===== config.mk =====
export PLATFORM = ihp-sg13g2
export DESIGN_NAME = issue_select_ctrl
export DESIGN_NICKNAME = d
export VERILOG_FILES = /design/src/rtl/issue_select_ctrl_pkg.sv /design/src/rtl/issue_select_ctrl_age.sv /design/src/rtl/issue_select_ctrl.sv
export SDC_FILE = /design/constraint.sdc
export NUM_CORES = 1
export LEC_CHECK = 0
export BUFFER_PORTS_ARGS = -buffer_cell sg13g2_buf_2
export CAP_MARGIN = 20
export CORE_MARGIN = 25
export CORE_UTILIZATION = 45
export CTS_BUF_LIST = sg13g2_buf_4
export CTS_CLUSTER_SIZE = 8
export DETAILED_ROUTE_END_ITERATION = 10
export PLACE_DENSITY = 0.75
export SKIP_CTS_REPAIR_TIMING = 1
export SLEW_MARGIN = 20
export SYNTH_ARGS = -nofsm -noshare
export SYNTH_HDL_FRONTEND = slang
export SYNTH_SLANG_ARGS = --single-unit

===== constraint.sdc =====
create_clock -name clk -period 1.3 [get_ports clk]
set_input_delay 0.195 -clock clk [delete_from_list [all_inputs] [get_ports clk]]
set_output_delay 0.195 -clock clk [all_outputs]
set_load 0.01 [all_outputs]

===== src/rtl/issue_select_ctrl_pkg.sv =====
// Shared constants, types and bit-vector helpers for the issue-slot scheduler.
package issue_pkg;

  localparam int DEF_NUM_SLOTS = 8;
  localparam int DEF_IDX_W     = $clog2(DEF_NUM_SLOTS);
  // Helpers work on a wide vector so any slot count up to this size can share them.
  localparam int MAX_SLOTS     = 64;

  typedef logic [DEF_IDX_W-1:0]     slot_idx_t;
  typedef logic [DEF_NUM_SLOTS-1:0] slot_vec_t;
  typedef logic [MAX_SLOTS-1:0]     wide_vec_t;

  function automatic wide_vec_t lowest_set(wide_vec_t v);
    return v & (~v + wide_vec_t'(1));
  endfunction

  function automatic int unsigned onehot_to_idx(wide_vec_t v);
    int unsigned idx;
    idx = 0;
    for (int i = 0; i < MAX_SLOTS; i++)
      if (v[i]) idx |= unsigned'(i);
    return idx;
  endfunction

endpackage


===== src/rtl/issue_select_ctrl_age.sv =====
// Age matrix over the issue slots: tracks relative age of occupants and
// picks the oldest requesting slot. age_q[i][j]=1 means slot i is older than j.
module age_matrix_select #(
  parameter int NUM_SLOTS = 8
) (
  input  logic                 clk,
  input  logic                 reset,
  input  logic                 flush,
  input  logic [NUM_SLOTS-1:0] occ,
  input  logic [NUM_SLOTS-1:0] alloc_onehot,
  input  logic [NUM_SLOTS-1:0] grant,
  input  logic [NUM_SLOTS-1:0] req_eff,
  output logic [NUM_SLOTS-1:0] oldest
);

  logic [NUM_SLOTS-1:0][NUM_SLOTS-1:0] age_q, age_d;
  logic [NUM_SLOTS-1:0]                blocked;

  always_comb begin
    age_d = age_q;
    for (int i = 0; i < NUM_SLOTS; i++) begin
      for (int j = 0; j < NUM_SLOTS; j++) begin
        if (flush || i == j)
          age_d[i][j] = 1'b0;
        else if (alloc_onehot[j])
          // new entry j is younger than every occupant that survives this cycle
          age_d[i][j] = occ[i] & ~grant[i];
        else if (alloc_onehot[i] || grant[i] || grant[j])
          age_d[i][j] = 1'b0;
      end
    end
  end

  always_comb begin
    blocked = '0;
    for (int i = 0; i < NUM_SLOTS; i++)
      for (int j = 0; j < NUM_SLOTS; j++)
        if (j != i && req_eff[j] && age_q[j][i]) blocked[i] = 1'b1;
    oldest = req_eff & ~blocked;
  end

  always_ff @(posedge clk) begin
    if (reset) age_q <= '0;
    else       age_q <= age_d;
  end

endmodule


===== src/rtl/issue_select_ctrl.sv =====
// Issue-slot scheduler: allocates free slots to dispatched micro-ops and
// grants the oldest requesting slot to the functional unit each cycle.
module issue_select_ctrl
  import issue_pkg::*;
#(
  parameter  int NUM_SLOTS = DEF_NUM_SLOTS,
  localparam int IDX_W     = $clog2(NUM_SLOTS)
) (
  input  logic                 clk,
  input  logic                 reset,
  input  logic                 flush,
  input  logic                 dispatch_valid,
  output logic                 dispatch_ready,
  output logic [NUM_SLOTS-1:0] alloc_onehot,
  output logic [IDX_W-1:0]     alloc_idx,
  input  logic [NUM_SLOTS-1:0] slot_request,
  input  logic                 fu_ready,
  output logic [NUM_SLOTS-1:0] slot_grant,
  output logic                 issue_valid,
  output logic [IDX_W-1:0]     issue_idx,
  output logic [NUM_SLOTS-1:0] occupied,
  output logic [IDX_W:0]       count,
  output logic                 full,
  output logic                 empty
);

  logic [NUM_SLOTS-1:0] occ_q, occ_d;
  logic [IDX_W:0]       count_q, count_d;
  logic [NUM_SLOTS-1:0] req_eff, oldest, free_oh;

  assign req_eff = slot_request & occ_q;

  age_matrix_select #(.NUM_SLOTS(NUM_SLOTS)) u_age (
    .clk          (clk),
    .reset        (reset),
    .flush        (flush),
    .occ          (occ_q),
    .alloc_onehot (alloc_onehot),
    .grant        (slot_grant),
    .req_eff      (req_eff),
    .oldest       (oldest)
  );

  always_comb begin
    slot_grant     = (fu_ready && !flush) ? oldest : '0;
    issue_valid    = |slot_grant;
    issue_idx      = IDX_W'(onehot_to_idx(MAX_SLOTS'(slot_grant)));

    // uses registered occupancy, so a slot granted this cycle is not reused until next cycle
    dispatch_ready = !(&occ_q) && !flush;
    free_oh        = NUM_SLOTS'(lowest_set(MAX_SLOTS'(~occ_q)));
    alloc_onehot   = (dispatch_valid && dispatch_ready) ? free_oh : '0;
    alloc_idx      = IDX_W'(onehot_to_idx(MAX_SLOTS'(alloc_onehot)));

    if (flush) begin
      occ_d   = '0;
      count_d = '0;
    end else begin
      occ_d   = (occ_q & ~slot_grant) | alloc_onehot;
      count_d = count_q + (IDX_W+1)'(|alloc_onehot) - (IDX_W+1)'(issue_valid);
    end
  end

  always_ff @(posedge clk) begin
    if (reset) begin
      occ_q   <= '0;
      count_q <= '0;
    end else begin
      occ_q   <= occ_d;
      count_q <= count_d;
    end
  end

  assign occupied = occ_q;
  assign count    = count_q;
  assign full     = (count_q == (IDX_W+1)'(NUM_SLOTS));
  assign empty    = (count_q == '0);

endmodule


==> key figures, run 1 <==
Synthesis
  • Compound-gate portion of the synthesized area: 0.0921
  • Most used DFF post-synth: dfrbpq_1
  • Largest family of logic cells by synthesized area: simple AND/OR/NAND/NOR gates
  • #FFs+latches synth: 68
  • Synth top area share: 0.501
  • Ys Warns: 1
  • Area contributors post-synth: dfrbpq_1 (50%), nand3_1 (11%), nor2_1 (8.4%)
  • Seq/Total Area, Yosys: 0.501
  • Syn Area/Cell: 15.5 µm²
  • Post-Syn Area: 6650 µm²
  • Unique masters post-synth: 30
  • Post-synthesis mux area share: 0.00546
  • Simple-Gate Fraction of Synth Area: 0.361
  • Synth Instances: 429
  • Post-synth top area cell: dfrbpq_1
  • Post-synthesis xor/xnor area fraction: 0.00437

Timing
  • Worst hold slack: 0.163 ns
  • Relative slew margins: 0.890
  • Fin. Hold Viols: 0
  • Max-slew violations: 0
  • Skew final: 0.0108 ns
  • Worst Tran Pin Value: 0.275 ns
  • Fmax: 0.601 GHz
  • Tmin final: 1.66 ns
  • Final setup violation count: 85
  • Tcrit/Tclk final: 1.28
  • Max-fanout violation count: 1
  • Unrepaired setup endpoints after global routing: yes
  • Final setup margin: -0.364 ns

Cells and area
  • Fin area: 10000 µm²
  • Syn-to-layout area delta: 50.7%
  • Share of cells above drive strength 1: 0.282
  • Final Core Density: 0.707
  • Antenna Cells: 0
  • Nets: 724
  • Filler cells: 634
  • Finished Layout Cells: 721

Global routing
  • Global Route Usage Sum: 0.0876
  • Largest net degree at the start of global routing: 17
  • Global routing's busiest layer: Metal2
  • Grt Metal2 use: 0.225
  • Metal3 usage in global routing: 0.133
  • Metal4 global-route usage: 0.00248
  • Initial antenna violation count: 0
  • First-pass GRT wire length: 28700 µm
  • Vias in the first global route: 4073
  • Total gr overflow: 0

Detailed routing
  • Drt wl/cell: 28.7 µm
  • DRT antenna net count: 0
  • Routed vias: 4538
  • 1st-pass router iterations: 5
  • Vias/cell: 6.29
  • DR DRC count: 0
  • Initial drt markers: 462
  • Final WL: 20700 µm

Floorplanning
  • Die X: 172 µm
  • Tap cells: 0
  • # IOs: 51
  • Starting Density: 0.469
  • Die height: 172 µm
  • Die area: 29400 µm²
  • # rows: 31
  • Core area: 14200 µm²

Critical path
  • FF-to-FF path depth: 10
  • Reg-to-reg critical path startpoint: occupied[6]
  • Critical Path RT: 1.11 ns
  • Reg-to-Reg End: count[2]
  • Crit Path Max Fanout: 5
  • Kind of critical path: reg -> out
  • Crit end category: primary output
  • R2R Setup Slk: -0.25 ns
  • WP data arrival: 1.47 ns
  • Critical Path Source Type: flip-flop

Placed design
  • Placer Congestion: 0.537
  • Setup WS pre-CTS: -0.191 ns
  • IO Port Bufs: 50
  • Placed Area: 8570 µm²
  • Dpl cells: 642
  • HPWL after DPL: 14600 µm

CTS
  • Clk buf depth: 2
  • Clock transition at the registers of the reported paths: 0.04 ns
  • Root Buffer: buf_4
  • CTS tree: done
  • Clock Sinks: 68
  • H-tree depth: 4
  • CTS buffer count: 17
  • Clock Latency Late Sink: 0.30 ns

Outcome
  • Failing checks: max-fanout violations, negative setup slack
  • Outcome: complete, but fails checks

Pwr
  • P per Cell Area: 407 nW/µm²
  • Maximum vdd drop: 5.53 mV
  • P_leak: 343 nW

Worst hold path
  • Worst Hold Path EP: count[1]
  • Hold_sp: reset
  • Cells on Worst Hold Path: 4
  • Hold WC Path Type: in -> reg

Job
  • Maximum capacitance violations: 0
[placed cells by master, fill, tap and decap left out, types with 5 or more instances in the layout]
cell type   n
nand4_1    15
buf_4      25
buf_1      86
and2_1     26
nor2_1     60
a22oi_1    36
dfrbpq_2    6
nand2_1    24
nor4_2      9
buf_8      43
nor3_2      5
inv_1      18
nor2_2     18
nand3_1    78
dfrbpq_1   62
tiehi      68
a21oi_1    16
nor3_1      8
buf_2      80
[layout make-up]
cell class	instances	area [µm²]	share of cell area
Tie cell	68	494	0.0493
Clock buffer	17	247	0.0246
Timing Repair Buffer	220	2620	0.261
Multi-Input combinational cell	329	3210	0.321
Sequential cell	68	3340	0.334
Inverter	7	39.9	0.00399
Clock inverter	12	65.3	0.00652
[state kept, by name, indices dropped and copies added, names as in the netlist]
signal       count
u_age.age_q     56
occupied         8
count            4
[per-stage QoR]
stage	total power, W	setup TNS (ns)
3_5_place_dp	0.00302	-6.62
2_1_floorplan	0.00293	-0.113
4_1_cts	0.00404	-11.71
5_1_grt	0.00420	-21.90
6_report	0.00408	-14.85
3_3_place_gp	0.00302	-4.69
[how the worst max path moves through the flow]
stage / from / to / slack [ns]
3_5_place_dp: occupied[2] / count[2] / -0.19
4_1_cts: occupied[2] / issue_valid / -0.42
2_1_floorplan: fu_ready / count[3] / -0.09
6_report: occupied[0] / issue_idx[0] / -0.36
3_3_place_gp: occupied[1] / count[3] / -0.13
5_1_grt: occupied[0] / alloc_onehot[6] / -0.46
[where the power goes]
part / switching, W / internal, W
logic: 0.000122 / 0.0000791
clock network: 0.000541 / 0.000503
registers: 0.00000319 / 0.00283
[Yosys cell counts (5+ instances only)]
master    number
nand4_1       15
a21oi_1       20
nor3_1         9
buf_2          7
a22oi_1       36
nor2_1        77
dfrbpq_1      68
inv_1          7
nor2b_1        5
buf_1         16
nand2_1       27
nand3_1       78
and2_1        28
nor4_2         7
[per-layer routing]
layer   vias to the layer above  share of wire  wire [µm]
Metal2                     2063           0.47       9820
Metal3                      373           0.41       8550
Metal4                       12           0.11       2320
Metal5                        -         0.0018         38
Metal1                     2090              -          -
[critical path, stage by stage (launching register included)]
cell,delay [ns]
dfrbpq_2,0.21
buf_8,0.09
buf_16,0.07
nand3_1,0.04
nand4_1,0.14
nor4_2,0.17
buf_2,0.16
buf_1,0.10
or4_1,0.10
buf_2,0.09
[kinds of logic (layout without fill, tap and decap cells)]
logic type / count (synthesis) / count (layout)
buf+inv: 31 / 256
flops: 68 / 68
other cells: 1 / 68
mux: 2 / 2
simple gates: 265 / 265
xor+xnor: 2 / 2
compound gates: 60 / 60
Note: power is estimated with default switching activity, not from simulation.
==> run 2: changes to the inputs <==
--- a/config.mk
+++ b/config.mk
@@ -13,6 +13,7 @@
 export CTS_CLUSTER_SIZE = 8
 export DETAILED_ROUTE_END_ITERATION = 10
 export PLACE_DENSITY = 0.75
+export SETUP_SLACK_MARGIN = 0.5
 export SKIP_CTS_REPAIR_TIMING = 1
 export SLEW_MARGIN = 20
 export SYNTH_ARGS = -nofsm -noshare
==> run 2 against run 1 <==
The flow still finishes with violations (max-fanout violations, negative setup slack). Critical path type unchanged. Critical path depth is 1 higher. Combinational power increased by 3%. Clock-buffer cell count did not move. Non-clock buffer count grew 23. Die area unchanged.
==> key figures, run 2 (synthesis results as in run 1) <==
Timing
  • Sum Neg Setup Slack: -19.48 ns (was -14.85 ns)
  • Fin. Hold Viols: 0 (unchanged)
  • Unrepaired setup endpoints after global routing: yes (unchanged)
  • Final setup margin: -0.427 ns (was -0.364 ns)
  • Skew final: 0.0111 ns (was 0.0108 ns)
  • Final setup violation count: 88 (was 85)
  • Tmin final: 1.73 ns (was 1.66 ns)
  • Max-fanout violation count: 1 (unchanged)
  • Worst Tran Pin Value: 0.320 ns (was 0.275 ns)
  • Max-slew violations: 0 (unchanged)
  • Tcrit/Tclk final: 1.33 (was 1.28)
  • Fmax: 0.579 GHz (was 0.601 GHz)
  • Relative slew margins: 0.872 (was 0.890)

Detailed routing
  • Routed vias: 4789 (was 4538)
  • Drt wl/cell: 30.4 µm (was 28.7 µm)
  • Metal4 wire length: 3340 µm (was 2320 µm)
  • Initial drt markers: 545 (was 462)
  • 1st-pass router iterations: 5 (unchanged)
  • Metal3 routed WL: 9140 µm (was 8550 µm)
  • Vias/cell: 6.41 (was 6.29)
  • Wl on Metal2: 10200 µm (was 9820 µm)
  • DR DRC count: 0 (unchanged)
  • DRT antenna net count: 0 (unchanged)
  • Final WL: 22700 µm (was 20700 µm)

Global routing
  • Global Route Usage Sum: 0.0872 (was 0.0876)
  • Initial antenna violation count: 0 (unchanged)
  • Total gr overflow: 0 (unchanged)
  • Vias in the first global route: 4114 (was 4073)
  • First-pass GRT wire length: 28500 µm (was 28700 µm)
  • Largest net degree at the start of global routing: 17 (unchanged)

Critical path
  • Crit Path Max Fanout: 7 (was 5)
  • Crit end category: primary output (unchanged)
  • Top cell family by delay on the critical path: simple AND/OR/NAND/NOR gates (was buffers and inverters)
  • Critical Path Source Type: flip-flop (unchanged)
  • Stages on worst setup path: 10 (was 9)
  • Worst path max stage delay: 0.24 ns (was 0.21 ns)
  • WP data arrival: 1.53 ns (was 1.47 ns)
  • Critical Path RT: 1.11 ns (about the same)
  • CP max stage cell: nor4_2 (was dfrbpq_2)
  • Worst-path cell chain: buf_8 > buf_8 > nand3_1 > nand4_1 > nor4_2 > nor4_2 > buf_2 > inv_4 > buf_1 > buf_2 (was buf_8 > buf_16 > nand3_1 > nand4_1 > nor4_2 > buf_2 > buf_1 > or4_1 > buf_2)
  • CP bufs+invs: 6 (was 5)
  • Kind of critical path: reg -> out (unchanged)
  • FF-to-FF path depth: 14 (was 10)

Cells and area
  • Syn-to-layout area delta: 55.8% (was 50.7%)
  • Most flop-heavy register: u_age.age_q (unchanged)
  • Max FFs per register: 56 (unchanged)
  • Commonest cells after routing, fill and taps aside: buf_1 (116), nand3_1 (78), tiehi (68) (was buf_1 (86), buf_2 (80), nand3_1 (78))
  • Share of cells above drive strength 1: 0.290 (was 0.282)
  • Filler cells: 560 (was 634)
  • Fin area: 10400 µm² (was 10000 µm²)
  • Nets: 747 (was 724)
  • Most common cell after layout, fill and taps aside: buf_1 (unchanged)
  • Antenna Cells: 0 (unchanged)
  • Final Core Density: 0.731 (was 0.707)

CTS
  • CTS buffer count: 17 (unchanged)
  • Clock transition at the registers of the reported paths: 0.04 ns (about the same)
  • Clock Latency Late Sink: 0.29 ns (was 0.30 ns)
  • CTS tree: done (unchanged)
  • H-tree depth: 4 (unchanged)
  • Root Buffer: buf_4 (unchanged)
  • Clock Sinks: 68 (unchanged)
  • Clk buf depth: 2 (unchanged)

Pwr
  • Total power: 0.00412 W (was 0.00408 W)
  • Maximum vdd drop: 5.24 mV (was 5.53 mV)
  • P_leak: 340 nW (was 343 nW)
  • P per Cell Area: 397 nW/µm² (was 407 nW/µm²)

Floorplanning
  • Starting Density: 0.469 (unchanged)
  • Die area: 29400 µm² (unchanged)
  • Tap cells: 0 (unchanged)
  • Die X: 172 µm (unchanged)
  • Core area: 14200 µm² (unchanged)
  • # rows: 31 (unchanged)
  • # IOs: 51 (unchanged)
  • Die height: 172 µm (unchanged)

Placed design
  • Placer Congestion: 0.552 (was 0.537)
  • IO Port Bufs: 50 (unchanged)
  • Placed Area: 8520 µm² (was 8570 µm²)
  • HPWL after DPL: 14700 µm (was 14600 µm)

Outcome
  • Outcome: complete, but fails checks (unchanged)
  • Failing checks: max-fanout violations, negative setup slack (unchanged)

Worst hold path
  • Cells on Worst Hold Path: 4 (unchanged)
  • Hold WC Path Type: in -> reg (unchanged)

Job
  • Maximum capacitance violations: 0 (unchanged)
==> run 2: changes by cell type in the layout (fill, tap and decap cells not counted), moves of 2 or more <==
| cell | previous run | this run |
|---|---|---|
| dfrbpq_1 | 62 | 56 |
| buf_1 | 86 | 116 |
| nor2_1 | 60 | 50 |
| buf_4 | 25 | 22 |
| inv_4 | 0 | 2 |
| nor2_2 | 18 | 28 |
| inv_1 | 18 | 20 |
| buf_2 | 80 | 67 |
| nor3_1 | 8 | 4 |
| nor3_2 | 5 | 9 |
| buf_8 | 43 | 53 |
| dfrbpq_2 | 6 | 12 |
==> run 2: final timing paths <==
| kind | start | end | slack (ns) |
|---|---|---|---|
| max | occupied[1] | issue_idx[2] | -0.43 |
| min | reset | count[1] | 0.16 |
| max reg2reg | occupied[0] | u_age.age_q[33] | -0.38 |
| min reg2reg | u_age.age_q[62] | u_age.age_q[62] | 0.31 |
==> run 2: layout make-up <==
cell class / count / area [µm²] / area share
tie cells: 68 / 494 / 0.0476
multi-input cells: 329 / 3270 / 0.316
clock buffers: 17 / 247 / 0.0238
repair buffers: 243 / 2860 / 0.276
flip-flops and latches: 68 / 3350 / 0.324
inverters: 7 / 49.0 / 0.00473
clock inverters: 15 / 81.6 / 0.00788
==> run 2: report_power, final <==
| part | internal [W] | switching, W |
|---|---|---|
| registers | 0.00283 | 0.00000343 |
| clock network | 0.000511 | 0.000567 |
| logic | 0.0000782 | 0.000130 |
| total | 0.00342 | 0.000700 |
==> run 2: worst register-to-register path, delay by kind of cell (launching register included) <==
kind	cells	stage delay, ns
AOI/OAI and AO/OA	1	0.08
buffers and inverters	9	0.85
DFF	1	0.23
and+or+nand+nor	4	0.38
==> run 2: metrics by stage <==
stage / hold slack, ns / cells / setup WS [ns]
after detailed placement: 0.293 / 637 / -0.178
after floorplan: 0.281 / 496 / -0.0831
after global placement: 0.291 / 637 / -0.164
final: 0.160 / 747 / -0.427
after global routing: 0.154 / 747 / -0.497
after CTS: 0.144 / 669 / -0.417
==> run 2: layer usage <==
metal	vias up	track usage	part of all wire
Metal4	9	0.00929	0.15
Metal3	461	0.134	0.40
Metal1	2142	-	-
Metal5	-	0	0.0018
Metal2	2177	0.215	0.45
==> run 3: changes to the inputs <==
--- a/config.mk
+++ b/config.mk
@@ -5,11 +5,12 @@
 export SDC_FILE = /design/constraint.sdc
 export NUM_CORES = 1
 export LEC_CHECK = 0
+export ABC_AREA = 1
 export BUFFER_PORTS_ARGS = -buffer_cell sg13g2_buf_2
 export CAP_MARGIN = 20
 export CORE_MARGIN = 25
 export CORE_UTILIZATION = 45
-export CTS_BUF_LIST = sg13g2_buf_4
+export CTS_BUF_LIST = sg13g2_buf_4 sg13g2_buf_8 sg13g2_buf_16
 export CTS_CLUSTER_SIZE = 8
 export DETAILED_ROUTE_END_ITERATION = 10
 export PLACE_DENSITY = 0.75
==> run 3 against run 2 <==
The run still ends with max-fanout violations, negative setup slack unresolved. Synthesized area grew 9.2%. Worst setup slack lost 0.11 ns. Critical path depth grew 1. Largest power group unchanged. Highest routed layer unchanged.
==> key figures, run 3 <==
Pwr
  • Total power: 0.00577 W (was 0.00412 W)
  • Gate power share: 0.035 (was 0.051)
  • Internal power: 0.00482 W (was 0.00342 W)
  • Clk pwr share: 0.473 (was 0.262)
  • Switching share of power: 0.164 (was 0.170)
  • P_leak: 373 nW (was 340 nW)
  • Maximum vdd drop: 8.80 mV (was 5.24 mV)
  • Switch Pwr: 0.000946 W (was 0.000700 W)
  • P per Cell Area: 496 nW/µm² (was 397 nW/µm²)
  • Seq pwr share: 0.492 (was 0.688)

Critical path
  • WP data arrival: 1.65 ns (was 1.53 ns)
  • Critical Path Source Type: flip-flop (unchanged)
  • Kind of critical path: reg -> out (unchanged)
  • Crit Path Max Fanout: 4 (was 7)
  • Crit end category: primary output (unchanged)
  • Critical Path RT: 1.11 ns (about the same)

Timing
  • Fin. Hold Viols: 0 (unchanged)
  • Final setup margin: -0.540 ns (was -0.427 ns)
  • Worst hold slack: 0.159 ns (was 0.160 ns)
  • Skew final: 0.00858 ns (was 0.0111 ns)
  • Worst Tran Pin Value: 0.335 ns (was 0.320 ns)
  • Tmin final: 1.84 ns (was 1.73 ns)
  • Tcrit/Tclk final: 1.42 (was 1.33)
  • Relative slew margins: 0.866 (was 0.872)
  • Unrepaired setup endpoints after global routing: yes (unchanged)
  • Max-fanout violation count: 1 (unchanged)
  • Max-slew violations: 0 (unchanged)
  • Fmax: 0.543 GHz (was 0.579 GHz)
  • Final setup violation count: 87 (was 88)

Cells and area
  • Nets: 854 (was 747)
  • Most flop-heavy register: u_age.age_q (unchanged)
  • Max FFs per register: 56 (unchanged)
  • Filler cells: 653 (was 560)
  • Share of cells above drive strength 1: 0.392 (was 0.290)
  • Commonest cells after routing, fill and taps aside: buf_1 (116), nand2_1 (114), nand2_2 (70) (was buf_1 (116), nand3_1 (78), tiehi (68))
  • Antenna Cells: 0 (unchanged)
  • Most common cell after layout, fill and taps aside: buf_1 (unchanged)
  • Syn-to-layout area delta: 60.2% (was 55.8%)

Global routing
  • Global Route Usage Sum: 0.0878 (was 0.0872)
  • Vias in the first global route: 4290 (was 4114)
  • First-pass GRT wire length: 30300 µm (was 28500 µm)
  • Initial antenna violation count: 0 (unchanged)
  • Total gr overflow: 0 (unchanged)
  • Largest net degree at the start of global routing: 17 (unchanged)

CTS
  • H-tree depth: 4 (unchanged)
  • Clock transition at the registers of the reported paths: 0.04 ns (about the same)
  • CTS buffer count: 17 (unchanged)
  • Clock Sinks: 68 (unchanged)
  • Root Buffer: buf_4 (unchanged)
  • Clock Latency Late Sink: 0.46 ns (was 0.29 ns)
  • Clk buf depth: 2 (unchanged)
  • CTS tree: done (unchanged)

Synthesis
  • Area contributors post-synth: dfrbpq_1 (46%), nand2_1 (17%), a21oi_1 (7.9%) (was dfrbpq_1 (50%), nand3_1 (11%), nor2_1 (8.4%))
  • Ys Warns: 1 (unchanged)
  • Synth top area share: 0.459 (was 0.501)
  • Syn Area/Cell: 13.6 µm² (was 15.5 µm²)
  • Commonest cells post-synth: nand2_1 (173), dfrbpq_1 (68), a21oi_1 (63), nand3_1 (62), nor2_1 (44) (was nand3_1 (78), nor2_1 (77), dfrbpq_1 (68), a22oi_1 (36), and2_1 (28))
  • #FFs+latches synth: 68 (unchanged)
  • Post-synth top area cell: dfrbpq_1 (unchanged)
  • Synth Instances: 533 (was 429)
  • Seq/Total Area, Yosys: 0.459 (was 0.501)
  • Count leader, synth: nand2_1 (was nand3_1)
  • Most used DFF post-synth: dfrbpq_1 (unchanged)
  • Unique masters post-synth: 25 (was 30)
  • Post-Syn Area: 7260 µm² (was 6650 µm²)

Placed design
  • Placer Congestion: 0.540 (was 0.552)
  • HPWL after DPL: 16100 µm (was 14700 µm)
  • IO Port Bufs: 50 (unchanged)

Floorplanning
  • Core area: 15700 µm² (was 14200 µm²)
  • Die height: 177 µm (was 172 µm)
  • # IOs: 51 (unchanged)
  • Starting Density: 0.461 (was 0.469)
  • Tap cells: 0 (unchanged)
  • Die area: 31300 µm² (was 29400 µm²)
  • Die X: 177 µm (was 172 µm)
  • # rows: 33 (was 31)

Detailed routing
  • DR DRC count: 0 (unchanged)
  • DRT antenna net count: 0 (unchanged)
  • Final WL: 23300 µm (was 22700 µm)
  • Metal4 wire length: 2590 µm (was 3340 µm)
  • Metal3 routed WL: 9680 µm (was 9140 µm)
  • DR top layer: Metal5 (unchanged)
  • Wl on Metal2: 11000 µm (was 10200 µm)
  • 1st-pass router iterations: 4 (was 5)
  • Vias/cell: 5.75 (was 6.41)
  • Initial drt markers: 494 (was 545)
  • Drt wl/cell: 27.3 µm (was 30.4 µm)
  • Routed vias: 4898 (was 4789)

Job
  • Maximum capacitance violations: 0 (unchanged)

Worst hold path
  • Hold WC Path Type: in -> reg (unchanged)

Outcome
  • Failing checks: max-fanout violations, negative setup slack (unchanged)
  • Outcome: complete, but fails checks (unchanged)
[run 3: final cells by class]
cell class                 count  area [µm²]  share of cell area
inverter                      50         439              0.0378
multi-input combinational    394        3750               0.322
clock inverter                13        70.8             0.00609
tie                           68         494              0.0424
sequential                    68        3350               0.288
timing repair buffer         242        2780               0.239
clock buffer                  17         740              0.0637
[run 3: worst max-delay path, cell delays in order, from the launching register on]
cell and delay [ns]:
dfrbpq_2 0.23, nand2_2 0.06, inv_2 0.03, nand4_1 0.06, nand2_2 0.07, nor2b_2 0.10, nand4_1 0.12, buf_2 0.13
buf_2 0.09, nor3_2 0.09, buf_2 0.13, buf_8 0.08
[run 3: worst paths after layout]
kind / end / depth (start not counted) / slack, ns / from
max: alloc_onehot[7] / 11 / -0.54 / occupied[6]
min reg2reg: u_age.age_q[7] / 2 / 0.31 / u_age.age_q[7]
min: u_age.age_q[16] / 5 / 0.16 / reset
max reg2reg: occupied[4] / 21 / -0.51 / occupied[0]
[run 3: metrics by stage]
step / instances / utilization / setup WS [ns] / cell area, µm² / TNS [ns]
2_1_floorplan: 600 / - / -0.0399 / 7970 / -1.36
3_3_place_gp: 763 / 0.590 / -0.194 / 9290 / -5.34
3_5_place_dp: 763 / 0.590 / -0.283 / 9290 / -6.99
4_1_cts: 793 / 0.641 / -0.614 / 10100 / -19.98
5_1_grt: 852 / 0.738 / -0.646 / 11600 / -30.64
6_report: 852 / 0.738 / -0.540 / 11600 / -22.73
[run 3: kinds of logic after synthesis]
kind of cell | Yosys count | share of synthesized area
compound gates | 66 | 0.0832
xor+xnor | 2 | 0.00400
buf+inv | 70 | 0.0863
flops | 68 | 0.459
other cells | 1 | 0.00100
simple gates | 326 | 0.367
[run 3: layer usage]
metal   track usage  vias up
Metal5            0        -
Metal4      0.00430        7
Metal3        0.138      327
Metal2        0.218     2241
Metal1            -     2323
[run 3: power groups by stage]
stage	registers [W]	clock network (W)	logic (W)
global route	0.00283	0.00284	0.000219
finish	0.00284	0.00273	0.000203
global placement	0.00287	0	0.000153
floorplan	0.00287	0	0.0000782
detailed placement	0.00287	0	0.000155
CTS	0.00283	0.00274	0.000156
